===== config.mk =====
export PLATFORM = asap7
export DESIGN_NAME = mult_share_arb_flat
export DESIGN_NICKNAME = d
export VERILOG_FILES = /design/src/rtl/npu_mult_pkg.sv /design/src/rtl/mult_share_arb_if.sv /design/src/rtl/booth_mult_8b.sv /design/src/rtl/mult_share_arb.sv /design/src/flat_wrapper.sv
export SDC_FILE = /design/constraint.sdc
export NUM_CORES = 1
export LEC_CHECK = 0
export ABC_AREA = 1
export BUFFER_PORTS_ARGS = -buffer_cell BUFx2_ASAP7_75t_R
export CORE_ASPECT_RATIO = 1.5
export CORE_MARGIN = 1.5
export CORE_UTILIZATION = 40
export CORNER = TC
export DETAILED_ROUTE_END_ITERATION = 7
export PLACE_DENSITY = 0.7
export SLEW_MARGIN = 5
export SYNTH_ARGS = -nofsm -noshare
export SYNTH_HDL_FRONTEND = slang
export SYNTH_HIERARCHICAL = 1
export SYNTH_MINIMUM_KEEP_SIZE = 0
export SYNTH_SLANG_ARGS = --single-unit

===== constraint.sdc =====
# times in ps, capacitances in fF
create_clock -name clk -period 1131 [get_ports clk]
set_input_delay 226.2 -clock clk [delete_from_list [all_inputs] [get_ports clk]]
set_output_delay 226.2 -clock clk [all_outputs]
set_load 2 [all_outputs]

===== src/rtl/npu_mult_pkg.sv =====
// Shared NPU multiplier types.
//   OP_W / PROD_W : operand and product widths of the shared multiplier
//   op_t / prod_t : signed operand and product types
package npu_mult_pkg;
  localparam int OP_W   = 8;
  localparam int PROD_W = 16;

  typedef logic signed [OP_W-1:0]   op_t;
  typedef logic signed [PROD_W-1:0] prod_t;
endpackage


===== src/rtl/mult_share_arb_if.sv =====
// Requester/response bus of the shared-multiplier arbiter.
//   req_valid/req_ready : per-requester operand handshake (NREQ bits each)
//   req_m/req_q         : packed signed operands, requester i at [8i+7:8i]
//   rsp_valid/rsp_ready : product handshake
//   rsp_id/rsp_prod     : requester index and signed product
//   modport slave  : the arbiter side
//   modport master : the requester/consumer side
//
// Handshake rule, both channels: a transfer happens on a rising edge where
// valid and ready are both high. A producer holding valid must keep its data
// stable until the transfer; valid must never depend on ready. ready may
// depend combinationally on valid.
interface mult_share_arb_if
  import npu_mult_pkg::*;
#(
  parameter int NREQ = 4
);
  localparam int ID_W = $clog2(NREQ);

  logic [NREQ-1:0]      req_valid;
  logic [NREQ-1:0]      req_ready;
  logic [NREQ*OP_W-1:0] req_m;
  logic [NREQ*OP_W-1:0] req_q;
  logic                 rsp_valid;
  logic                 rsp_ready;
  logic [ID_W-1:0]      rsp_id;
  prod_t                rsp_prod;

  modport slave (
    input  req_valid, req_m, req_q, rsp_ready,
    output req_ready, rsp_valid, rsp_id, rsp_prod
  );

  modport master (
    output req_valid, req_m, req_q, rsp_ready,
    input  req_ready, rsp_valid, rsp_id, rsp_prod
  );
endinterface


===== src/rtl/booth_mult_8b.sv =====
// Combinational radix-4 Booth 8x8 signed multiplier.
//   m : signed multiplicand
//   q : signed multiplier
//   p : exact signed 16-bit product m*q
module booth_mult_8b
  import npu_mult_pkg::*;
(
  input  op_t   m,
  input  op_t   q,
  output prod_t p
);
  logic [PROD_W-1:0] mx;
  logic [PROD_W-1:0] pp;
  logic [PROD_W-1:0] acc;
  logic [OP_W:0]     qx;

  // Four Booth digits, each in {-2,-1,0,1,2}, from overlapping 3-bit windows
  // of {q, 0}. Summing modulo 2^16 is exact because |m*q| <= 2^14.
  always_comb begin
    mx  = {{(PROD_W-OP_W){m[OP_W-1]}}, m};
    qx  = {q, 1'b0};
    acc = '0;
    pp  = '0;
    for (int k = 0; k < OP_W / 2; k++) begin
      case (qx[2*k +: 3])
        3'b001, 3'b010: pp = mx;
        3'b011:         pp = mx << 1;
        3'b100:         pp = -(mx << 1);
        3'b101, 3'b110: pp = -mx;
        default:        pp = '0;
      endcase
      acc = acc + (pp << (2 * k));
    end
    p = prod_t'(acc);
  end
endmodule


===== src/rtl/mult_share_arb.sv =====
// Round-robin arbiter that time-shares one Booth multiplier among NREQ
// requesters and registers the product into a single-entry output stage.
//   clk, rst : clock, synchronous active-high reset
//   bus      : requester operand handshakes and product response
//   ops_cnt  : completed response handshakes, wraps at 2^CNT_W
//   dbg_ptr  : current round-robin search start
module mult_share_arb
  import npu_mult_pkg::*;
#(
  parameter  int NREQ  = 4,
  parameter  int CNT_W = 16,
  localparam int ID_W  = $clog2(NREQ)
) (
  input  logic                 clk,
  input  logic                 rst,
  mult_share_arb_if.slave      bus,
  output logic [CNT_W-1:0]     ops_cnt,
  output logic [ID_W-1:0]      dbg_ptr
);
  logic [ID_W-1:0] ptr;
  logic            rsp_valid_q;
  logic [ID_W-1:0] rsp_id_q;
  prod_t           rsp_prod_q;

  logic            can_load;
  logic            gnt_found;
  logic [ID_W-1:0] gnt_idx;
  op_t             m_arr [NREQ];
  op_t             q_arr [NREQ];
  op_t             m_sel;
  op_t             q_sel;
  prod_t           prod;

  // (base + off) mod NREQ for base < NREQ and off < NREQ.
  function automatic logic [ID_W-1:0] rr_idx(input logic [ID_W-1:0] base,
                                             input int off);
    int s;
    s = int'(base) + off;
    if (s >= NREQ) s = s - NREQ;
    return s[ID_W-1:0];
  endfunction

  for (genvar i = 0; i < NREQ; i++) begin : g_unpack
    assign m_arr[i] = bus.req_m[OP_W*i +: OP_W];
    assign q_arr[i] = bus.req_q[OP_W*i +: OP_W];
  end

  assign can_load = !rsp_valid_q || bus.rsp_ready;

  // First valid requester at or after ptr. Nothing is granted while the
  // output stage is stalled or during reset, so a requester that drops
  // valid in the meantime is simply skipped.
  always_comb begin
    gnt_found     = 1'b0;
    gnt_idx       = '0;
    bus.req_ready = '0;
    if (can_load && !rst) begin
      for (int off = 0; off < NREQ; off++) begin
        if (!gnt_found && bus.req_valid[rr_idx(ptr, off)]) begin
          gnt_found = 1'b1;
          gnt_idx   = rr_idx(ptr, off);
        end
      end
    end
    if (gnt_found) bus.req_ready[gnt_idx] = 1'b1;
  end

  assign m_sel = m_arr[gnt_idx];
  assign q_sel = q_arr[gnt_idx];

  booth_mult_8b u_mult (
    .m (m_sel),
    .q (q_sel),
    .p (prod)
  );

  always_ff @(posedge clk) begin
    if (rst) begin
      ptr         <= '0;
      rsp_valid_q <= 1'b0;
      rsp_id_q    <= '0;
      rsp_prod_q  <= '0;
      ops_cnt     <= '0;
    end else begin
      if (rsp_valid_q && bus.rsp_ready) ops_cnt <= ops_cnt + 1'b1;
      if (gnt_found) begin
        rsp_valid_q <= 1'b1;
        rsp_id_q    <= gnt_idx;
        rsp_prod_q  <= prod;
        ptr         <= rr_idx(gnt_idx, 1);
      end else if (bus.rsp_ready) begin
        rsp_valid_q <= 1'b0;
      end
    end
  end

  assign bus.rsp_valid = rsp_valid_q;
  assign bus.rsp_id    = rsp_id_q;
  assign bus.rsp_prod  = rsp_prod_q;
  assign dbg_ptr       = ptr;
endmodule


===== src/flat_wrapper.sv =====
// flat-port wrapper written by rule: the top's interface ports become plain ports
module mult_share_arb_flat import npu_mult_pkg::*;
#(
  parameter  int NREQ  = 4,
  parameter  int CNT_W = 16,
  localparam int ID_W  = $clog2(NREQ)
)
  (clk, rst, ops_cnt, dbg_ptr, bus_req_valid, bus_req_m, bus_req_q, bus_rsp_ready, bus_req_ready, bus_rsp_valid, bus_rsp_id, bus_rsp_prod);
  mult_share_arb_if #(.NREQ(NREQ)) bus_i ();
  input  logic clk;
  input  logic rst;
  output logic [CNT_W-1:0] ops_cnt;
  output logic [ID_W-1:0] dbg_ptr;
  input wire logic [$bits(bus_i.req_valid)-1:0] bus_req_valid;
  input wire logic [$bits(bus_i.req_m)-1:0] bus_req_m;
  input wire logic [$bits(bus_i.req_q)-1:0] bus_req_q;
  input wire logic [$bits(bus_i.rsp_ready)-1:0] bus_rsp_ready;
  output wire logic [$bits(bus_i.req_ready)-1:0] bus_req_ready;
  output wire logic [$bits(bus_i.rsp_valid)-1:0] bus_rsp_valid;
  output wire logic [$bits(bus_i.rsp_id)-1:0] bus_rsp_id;
  output wire logic [$bits(bus_i.rsp_prod)-1:0] bus_rsp_prod;
  assign bus_i.req_valid = bus_req_valid;
  assign bus_i.req_m = bus_req_m;
  assign bus_i.req_q = bus_req_q;
  assign bus_i.rsp_ready = bus_rsp_ready;
  assign bus_req_ready = bus_i.req_ready;
  assign bus_rsp_valid = bus_i.rsp_valid;
  assign bus_rsp_id = bus_i.rsp_id;
  assign bus_rsp_prod = bus_i.rsp_prod;
  mult_share_arb #(.NREQ(NREQ), .CNT_W(CNT_W)) u_core (.clk(clk), .rst(rst), .bus(bus_i), .ops_cnt(ops_cnt), .dbg_ptr(dbg_ptr));
endmodule

==> results of run 1 <==
cells by family after synthesis:
kind of cell / share of synthesized area
AO/OA/AOI/OAI: 0.296
XOR/XNOR: 0.0542
adder cells (fa/ha/maj): 0.0607
buffers and inverters: 0.160
flip-flops: 0.130
AND/OR/NAND/NOR: 0.299
worst max-delay path: cells and delay by family:
kind                       cells  cell delay, ps
AOI/OAI and AO/OA             10             263
and+or+nand+nor                7             224
buffers and inverters          7             181
adders and majority gates      4             143
xor gates and xnor gates       1              33
area by class of cell:
type	instances	share of cell area
Tap cell	128	0.0408
Inverter	179	0.0881
Clock buffer	7	0.00908
Multi-Input combinational cell	487	0.642
Timing Repair Buffer	122	0.101
Sequential cell	37	0.118
Clock inverter	1	0.00111
metrics by stage:
| step | power (mW) | instances |
|---|---|---|
| 2_1_floorplan | 0.707 | 735 |
| 3_3_place_gp | 0.750 | 953 |
| 3_5_place_dp | 0.756 | 953 |
| 4_1_cts | 0.782 | 961 |
| 5_1_grt | 0.815 | 961 |
| 6_report | 0.775 | 961 |
placed cells by master (no fill, tap or decap), types with 24 or more instances in the layout:
cell      instances
AO21x1           28
DFFHQNx1         37
NOR2x1           53
OAI21x1          51
INVx1           167
NOR3x1           34
BUFx2           111
AND2x2           28
FAx1             24
AOI21x1          55
NAND2x1          42
power groups by stage:
stage                     Combinational [mW]  Clock [mW]  Sequential (mW)
after floorplan                        0.642           0           0.0646
after global placement                 0.685           0           0.0656
after detailed placement               0.690           0           0.0657
after CTS                              0.690      0.0279           0.0640
after global routing                   0.722      0.0288           0.0643
final                                  0.684      0.0273           0.0639
routing by layer:
metal  vias up  track usage  part of all wire
M3         369        0.146              0.52
M5           0       0.0150             0.032
M2        3125        0.140              0.35
M6           0            0                 0
M7           -            0                 0
M4          64       0.0187             0.093
M1        2525            -                 -
sequential cells by signal, summed over array words and instances (netlist names):
register and cells:
u_core/bus.rsp_prod 16, u_core/ops_cnt 16, u_core/bus.rsp_id 2, u_core/dbg_ptr 2, u_core/bus.rsp_valid 1
how the worst max path moves through the flow:
| stage | slack, ps | from | cells after the start | endpoint |
|---|---|---|---|---|
| 2_1_floorplan | 142 | bus_req_valid[1] | 30 | u_core/bus.rsp_prod[14]$_SDFFE_PP0P_ |
| 3_3_place_gp | 36 | bus_req_valid[1] | 30 | u_core/bus.rsp_prod[14]$_SDFFE_PP0P_ |
| 3_5_place_dp | 28 | bus_req_valid[1] | 30 | u_core/bus.rsp_prod[14]$_SDFFE_PP0P_ |
| 4_1_cts | 90 | bus_req_valid[1] | 30 | u_core/bus.rsp_prod[14]$_SDFFE_PP0P_ |
| 5_1_grt | 50 | bus_req_valid[1] | 30 | u_core/bus.rsp_prod[14]$_SDFFE_PP0P_ |
| 6_report | 91 | bus_req_valid[1] | 29 | u_core/bus.rsp_prod[14]$_SDFFE_PP0P_ |
==> impl_metrics.yaml, run 1 <==
cts:
  cts_max_path_buffers: 2
  root_buffer: "BUFx4"
  clk_pin_slew_ps: 21
  cts_setup_buffers: 0
  cts_buffers: 5
  cts_resized: 0
  clock-sinks: 37
  clk-insertion-delay-late_ps: 57
  ctsHtreeMaxLevel: 2
  ctsHoldBuffers: 0
  tritoncts: "done"
timing:
  rsz0062_at_grt: "no"
  finalSetupViolCount: 0
  hold_slack_ps: 63.6
  fin_skew_ps: 4.55
  post-route-period-util: 0.919
  fmax_ghz: 0.962
  finalSetupTns_ps: 0
  final_hold_viol_count: 0
  min_period_ps: 1040
  tightest_slew_ps: 166
  slew_violations: 0
  setup_ws_ps: 91.1
  slew_headroom: 0.480
detailed_routing:
  ant_nets: 0
  wl_per_cell_um: 1.72
  vias_per_cell: 6.33
  wl_m2_um: 584
  vias: 6083
  drtIter0Drc: 120
  wl_um: 1660
  drc: 0
  dr_wl_m3_um: 864
  wl_m4_um: 154
  drt_pass1_iterations: 4
place:
  gp_congestion: 0.572
  dpl_worst_slack_ps: 27.5
  port_buffers: 111
  hpwl_um: 1470
  postPlaceCellArea_sq_um: 90.6
outcome:
  status: "finished clean"
die:
  core_area_sq_um: 202
  start_util: 0.409
  die_x_um: 14.7
  rows: 64
  die_height_um: 20.6
  ios: 112
  dieArea_sq_um: 304
hold_path:
  hold_path.class: "reg -> reg"
  min_from: "u_core/bus.rsp_prod[15]$_SDFFE_PP0P_"
  holdPathStages: 2
  min_to: "u_core/bus.rsp_prod[15]$_SDFFE_PP0P_"
yosys:
  syn_inst: 735
  async_flop_share: 0
  syn_area_sq_um: 82.8
  synth.top_cell.area_share: 0.130
  ys_warn_count: 34
  synth_ff_type: "DFFHQNx1"
  synth_fp_nets: 830
  synthTopCellsByCount: "INVx1 (167), AOI21x1 (55), NOR2x1 (53)"
  yosysTopAreaCell: "DFFHQNx1"
  yosysMostFrequentCell: "INVx1"
  synth_area_leaders: "DFFHQNx1 (13%), INVx1 (8.8%), AOI21x1 (7.7%), OAI21x1 (7.2%), NOR3x1 (6.6%)"
  syn_area_per_cell_sq_um: 0.113
  synth-seq-cells: 37
  seq_area_frac_synth: 0.130
  ys_types: 42
global_routing:
  grt_pass1_vias: 5781
  grt_first_pass_wirelength_um: 2760
  grt-ovfl-total: 0
  grt_max_degree: 34
  grtUsageTotal: 0.0666
layout:
  fin_util: 0.452
  multiInputGateArea_sq_um: 58.8
  seq_area_sq_um: 10.8
  design_area_sq_um: 91.6
  drive_above_1_share: 0.295
  syn_to_final_growth_pct: 10.6
  fill_cells: 1098
  antenna_cells: 0
  fin_nets: 927
critical_path:
  required_ps: 1173
  startpoint_type: "input pin"
  crit_type: "in -> reg"
  r2r_setup_slack_ps: 110
  crit_fanout: 20
  slowest_delay_ps: 74
  reg2reg_depth: 30
  slowest_stage: "FAx1"
  cp.arrival_ps: 1082
  r2r_end: "u_core/bus.rsp_prod[14]$_SDFFE_PP0P_"
  crit_top_cell: "INVx1"
  r2r-start: "u_core/dbg_ptr[0]$_SDFFE_PP0P_"
  end_kind: "register"
pwr:
  p_per_area_mw_per_mm2: 8470
  seq_power_share: 0.082
  p_int_mw: 0.398
  p_switching_mw: 0.377
  p_clk_frac: 0.035
  p_sw_frac: 0.486
  ir_worst_vdd_mv: 3.29
  pwr-share-comb: 0.882
  leakage_nw: 66.2
run:
  cap_violations: 0
Note: power is estimated with default switching activity, not from simulation.
==> run 2, diff against run 1 <==
==> constraint.sdc (replaced) <==
# times in ps, capacitances in fF
create_clock -name clk -period 1310 [get_ports clk]
set_input_delay 262 -clock clk [delete_from_list [all_inputs] [get_ports clk]]
set_output_delay 262 -clock clk [all_outputs]
set_load 2 [all_outputs]
==> impl_metrics.yaml, run 2 (synthesis gave the netlist of run 1 again) <==
outcome:
  status: "finished clean"
global_routing:
  grt_max_degree: 34
  grt_first_pass_wirelength_um: 2750
  grt_pass1_vias: 5823
  grtUsageTotal: 0.0666
  grt-ovfl-total: 0
timing:
  slew_headroom: 0.384
  post-route-period-util: 0.854
  fin_skew_ps: 4.26
  final_hold_viol_count: 0
  rsz0062_at_grt: "no"
  min_period_ps: 1118
  tightest_slew_ps: 197
  finalSetupViolCount: 0
  slew_violations: 0
  finalSetupTns_ps: 0
  hold_slack_ps: 63.4
  fmax_ghz: 0.894
critical_path:
  required_ps: 1353
  crit_buf_inv: 6
  reg2reg_depth: 29
  slowest_stage: "FAx1"
  crit_fanout: 18
  r2r_end: "u_core/bus.rsp_prod[14]$_SDFFE_PP0P_"
  r2r-start: "u_core/dbg_ptr[0]$_SDFFE_PP0P_"
  slowest_delay_ps: 69
  crit_type: "in -> reg"
  cp.arrival_ps: 1161
  end_kind: "register"
  startpoint_type: "input pin"
  critical_path.top_delay_family: "compound AO/OA/AOI/OAI gates"
  r2r_setup_slack_ps: 243
hold_path:
  hold_path.class: "reg -> reg"
  min_to: "u_core/bus.rsp_prod[15]$_SDFFE_PP0P_"
  min_from: "u_core/bus.rsp_prod[15]$_SDFFE_PP0P_"
  holdPathStages: 2
layout:
  final_common_cell: "INVx1"
  final_cell_mix: "INVx1 (167), BUFx2 (111), AOI21x1 (55)"
  antenna_cells: 0
  fill_cells: 1113
  drive_above_1_share: 0.291
  fin_nets: 922
  syn_to_final_growth_pct: 10.8
  fin_cells: 956
  multiInputGateArea_sq_um: 58.8
  fin_util: 0.453
  seq_area_sq_um: 10.8
cts:
  cts_resized: 0
  clock-sinks: 37
  ctsHtreeMaxLevel: 2
  clk-insertion-delay-late_ps: 57
  tritoncts: "done"
  cts_setup_buffers: 0
  clk_pin_slew_ps: 22
  cts_max_path_buffers: 2
  ctsHoldBuffers: 0
  root_buffer: "BUFx4"
  cts_buffers: 5
pwr:
  p_per_area_mw_per_mm2: 7490
  ir_worst_vdd_mv: 2.73
  leakage_nw: 66.7
die:
  die_height_um: 20.6
  dieArea_sq_um: 304
  start_util: 0.409
  core_area_sq_um: 202
  die_x_um: 14.7
  rows: 64
  ios: 112
detailed_routing:
  drtIter0Drc: 118
  vias_per_cell: 6.38
  wl_per_cell_um: 1.73
  drc: 0
  drt_pass1_iterations: 4
  ant_nets: 0
  wl_um: 1660
  vias: 6104
run:
  cap_violations: 0
place:
  hpwl_um: 1450
  port_buffers: 111
  place_inst: 948
  gp_congestion: 0.540
-- run 2: cell types whose count changed in the layout (fill, tap and decap cells not counted), sizes merged --
cell / delta
INV: -1
BUF: -4
-- run 2: area by class of cell --
type / count / share of cell area
Timing Repair Buffer: 117 / 0.0939
Inverter: 179 / 0.0878
Clock buffer: 8 / 0.0199
Tap cell: 128 / 0.0407
Multi-Input combinational cell: 487 / 0.640
Sequential cell: 37 / 0.118
-- run 2: report_power, final --
group          internal [mW]  switching (mW)
Clock                 0.0296          0.0123
Sequential            0.0523         0.00283
Combinational          0.278           0.312
Total                  0.360           0.327
-- run 2: metrics by stage --
stage               power (mW)  cell area (sq um)  setup slack, ps
floorplan                0.610               82.8              285
global placement         0.646               90.0              143
detailed placement       0.651               90.0              126
CTS                      0.692               91.8              190
global route             0.722               91.8              141
finish                   0.687               91.8              192
-- run 2: worst max-delay path by stage --
stage | from | endpoint | slack, ps | depth (start not counted)
2_1_floorplan | bus_req_valid[1] | u_core/bus.rsp_prod[14]$_SDFFE_PP0P_ | 285 | 30
5_1_grt | bus_req_valid[0] | u_core/bus.rsp_prod[14]$_SDFFE_PP0P_ | 141 | 27
3_3_place_gp | bus_req_valid[0] | u_core/bus.rsp_prod[14]$_SDFFE_PP0P_ | 143 | 27
4_1_cts | bus_req_valid[0] | u_core/bus.rsp_prod[14]$_SDFFE_PP0P_ | 190 | 29
6_report | bus_req_valid[0] | u_core/bus.rsp_prod[14]$_SDFFE_PP0P_ | 192 | 29
3_5_place_dp | bus_req_valid[0] | u_core/bus.rsp_prod[14]$_SDFFE_PP0P_ | 126 | 27
-- run 2: worst min-delay path: stages, from the launching register on --
cell and delay, ps:
DFFHQNx1 50, INVx1 9, AO22x1 19
-- run 2: routing by layer --
| layer | part of all wire | vias to the layer above | GRT usage | routed length, um |
|---|---|---|---|---|
| M5 | 0.039 | 0 | 0.0154 | 64 |
| M6 | 0 | 0 | 0 | 0 |
| M2 | 0.36 | 3160 | 0.138 | 589 |
| M7 | 0 | - | 0 | 0 |
| M3 | 0.51 | 355 | 0.148 | 849 |
| M1 | - | 2520 | - | - |
| M4 | 0.091 | 69 | 0.0184 | 151 |
==> run 3, diff against run 2 <==
--- a/config.mk
+++ b/config.mk
@@ -6,13 +6,12 @@
 export NUM_CORES = 1
 export LEC_CHECK = 0
 export ABC_AREA = 1
-export BUFFER_PORTS_ARGS = -buffer_cell BUFx2_ASAP7_75t_R
 export CORE_ASPECT_RATIO = 1.5
 export CORE_MARGIN = 1.5
 export CORE_UTILIZATION = 40
 export CORNER = TC
 export DETAILED_ROUTE_END_ITERATION = 7
-export PLACE_DENSITY = 0.7
+export DONT_BUFFER_PORTS = 1
 export SLEW_MARGIN = 5
 export SYNTH_ARGS = -nofsm -noshare
 export SYNTH_HDL_FRONTEND = slang
==> impl_metrics.yaml, run 3 (synthesis gave the netlist of run 1 again) <==
pwr:
  p_clk_frac: 0.034
  seq_power_share: 0.084
  leakage_nw: 56.1
  ir_worst_vdd_mv: 2.58
  p_switching_mw: 0.325
  p_per_area_mw_per_mm2: 7950
  p_sw_frac: 0.494
  pwr-share-comb: 0.882
  p_int_mw: 0.333
  p_total_mw: 0.658
layout:
  design_area_sq_um: 82.8
  syn_to_final_growth_pct: -0.0348
  fin_util: 0.409
  fin_nets: 811
  drive_above_1_share: 0.181
  antenna_cells: 0
  final_cell_mix: "INVx1 (167), AOI21x1 (55), NOR2x1 (53)"
  fill_cells: 1105
  multiInputGateArea_sq_um: 58.8
  final_common_cell: "INVx1"
  seq_area_sq_um: 10.8
cts:
  root_buffer: "BUFx4"
  tritoncts: "done"
  cts_buffers: 5
  ctsHoldBuffers: 0
  cts_max_path_buffers: 2
  clk_pin_slew_ps: 23
  cts_resized: 0
  clock-sinks: 37
  cts_setup_buffers: 0
  clk-insertion-delay-late_ps: 56
  ctsHtreeMaxLevel: 2
critical_path:
  reg2reg_depth: 27
  critical_path.top_delay_family: "compound AO/OA/AOI/OAI gates"
  r2r_setup_slack_ps: 235
  crit_type: "in -> reg"
  r2r-start: "u_core/dbg_ptr[0]$_SDFFE_PP0P_"
  end_kind: "register"
  crit_buf_inv: 5
  required_ps: 1353
  slowest_delay_ps: 67
  r2r_end: "u_core/bus.rsp_prod[14]$_SDFFE_PP0P_"
  cp.arrival_ps: 1133
  slowest_stage: "AO21x1"
  startpoint_type: "input pin"
  crit_fanout: 18
place:
  hpwl_um: 1450
  gp_congestion: 0.542
  postPlaceCellArea_sq_um: 81.9
  dpl_worst_slack_ps: 153
  port_buffers: 0
detailed_routing:
  vias_per_cell: 6.72
  wl_per_cell_um: 1.97
  vias: 5680
  wl_m4_um: 159
  wl_um: 1660
  drc: 0
  ant_nets: 0
  wl_m2_um: 593
  dr_wl_m3_um: 858
  drtIter0Drc: 124
  drt_pass1_iterations: 4
timing:
  slew_headroom: 0.426
  fmax_ghz: 0.917
  post-route-period-util: 0.832
  rsz0062_at_grt: "no"
  finalSetupTns_ps: 0
  slew_violations: 0
  final_hold_viol_count: 0
  tightest_slew_ps: 184
  fin_skew_ps: 3.73
  finalSetupViolCount: 0
  min_period_ps: 1090
  setup_ws_ps: 220
global_routing:
  grtUsageTotal: 0.0669
  grt_max_degree: 34
  grt-ovfl-total: 0
  grt_pass1_vias: 5424
  grt_first_pass_wirelength_um: 2710
die:
  core_area_sq_um: 202
  die_x_um: 14.7
  start_util: 0.409
  dieArea_sq_um: 304
  die_height_um: 20.6
  ios: 112
  rows: 64
run:
  cap_violations: 0
hold_path:
  hold_path.class: "reg -> reg"
  holdPathStages: 1
  min_to: "u_core/ops_cnt[14]$_SDFFE_PP0P_"
  min_from: "u_core/ops_cnt[14]$_SDFFE_PP0P_"
outcome:
  status: "finished clean"
## run 3: worst register-to-register path, stage by stage, from the launching register on
cell and delay [ps]:
DFFHQNx1 123, INVx3 53, NAND2x1 34, NAND2x1 14
NOR2x1 26, AO21x1 67, INVx2 51, OAI21x1 56
OAI21x1 32, NAND2x1 62, NOR2x2 39, NAND2x2 28
XOR2x2 31, INVx1 27, AO221x1 42, FAx1 65
XNOR2x2 48, FAx1 24, INVx1 17, FAx1 22
INVx1 25, FAx1 26, INVx1 18, AO21x1 23
AO21x1 27, AO221x1 33, XOR2x2 33, AO21x1 18
## run 3: through the flow
| stage | hold WS [ps] | cells |
|---|---|---|
| 5_1_grt | 67.4 | 845 |
| 2_1_floorplan | 62.8 | 735 |
| 3_5_place_dp | 65.3 | 837 |
| 4_1_cts | 65.2 | 845 |
| 3_3_place_gp | 64.4 | 837 |
| 6_report | 65.1 | 845 |
## run 3: how the worst max path moves through the flow
stage	to	cells past startpoint	start
4_1_cts	u_core/bus.rsp_prod[14]$_SDFFE_PP0P_	26	bus_req_valid[0]
6_report	u_core/bus.rsp_prod[14]$_SDFFE_PP0P_	26	bus_req_valid[0]
3_5_place_dp	u_core/bus.rsp_prod[14]$_SDFFE_PP0P_	26	bus_req_valid[0]
3_3_place_gp	u_core/bus.rsp_prod[14]$_SDFFE_PP0P_	26	bus_req_valid[0]
2_1_floorplan	u_core/bus.rsp_prod[14]$_SDFFE_PP0P_	30	bus_req_valid[1]
5_1_grt	u_core/bus.rsp_prod[14]$_SDFFE_PP0P_	28	bus_req_valid[0]
## run 3: routing by layer
metal	vias up	global-route usage	share of wire
M5	0	0.0146	0.030
M2	3009	0.140	0.36
M1	2293	-	-
M4	69	0.0252	0.096
M6	0	0	0
M3	309	0.143	0.52
M7	-	0	0
## run 3: power by group through the flow
stage,clock network (mW),registers [mW],logic (mW)
global route,0.0238,0.0555,0.614
global placement,0,0.0567,0.582
detailed placement,0,0.0567,0.585
CTS,0.0228,0.0552,0.585
finish,0.0224,0.0551,0.581
floorplan,0,0.0557,0.554
## run 3: cell type report
| type | instances | share of cell area |
|---|---|---|
| Clock buffer | 6 | 0.00863 |
| Clock inverter | 2 | 0.00176 |
| Inverter | 179 | 0.0974 |
| Multi-Input combinational cell | 487 | 0.710 |
| Sequential cell | 37 | 0.130 |
| Tap cell | 128 | 0.0451 |
| Timing Repair Buffer | 6 | 0.00704 |
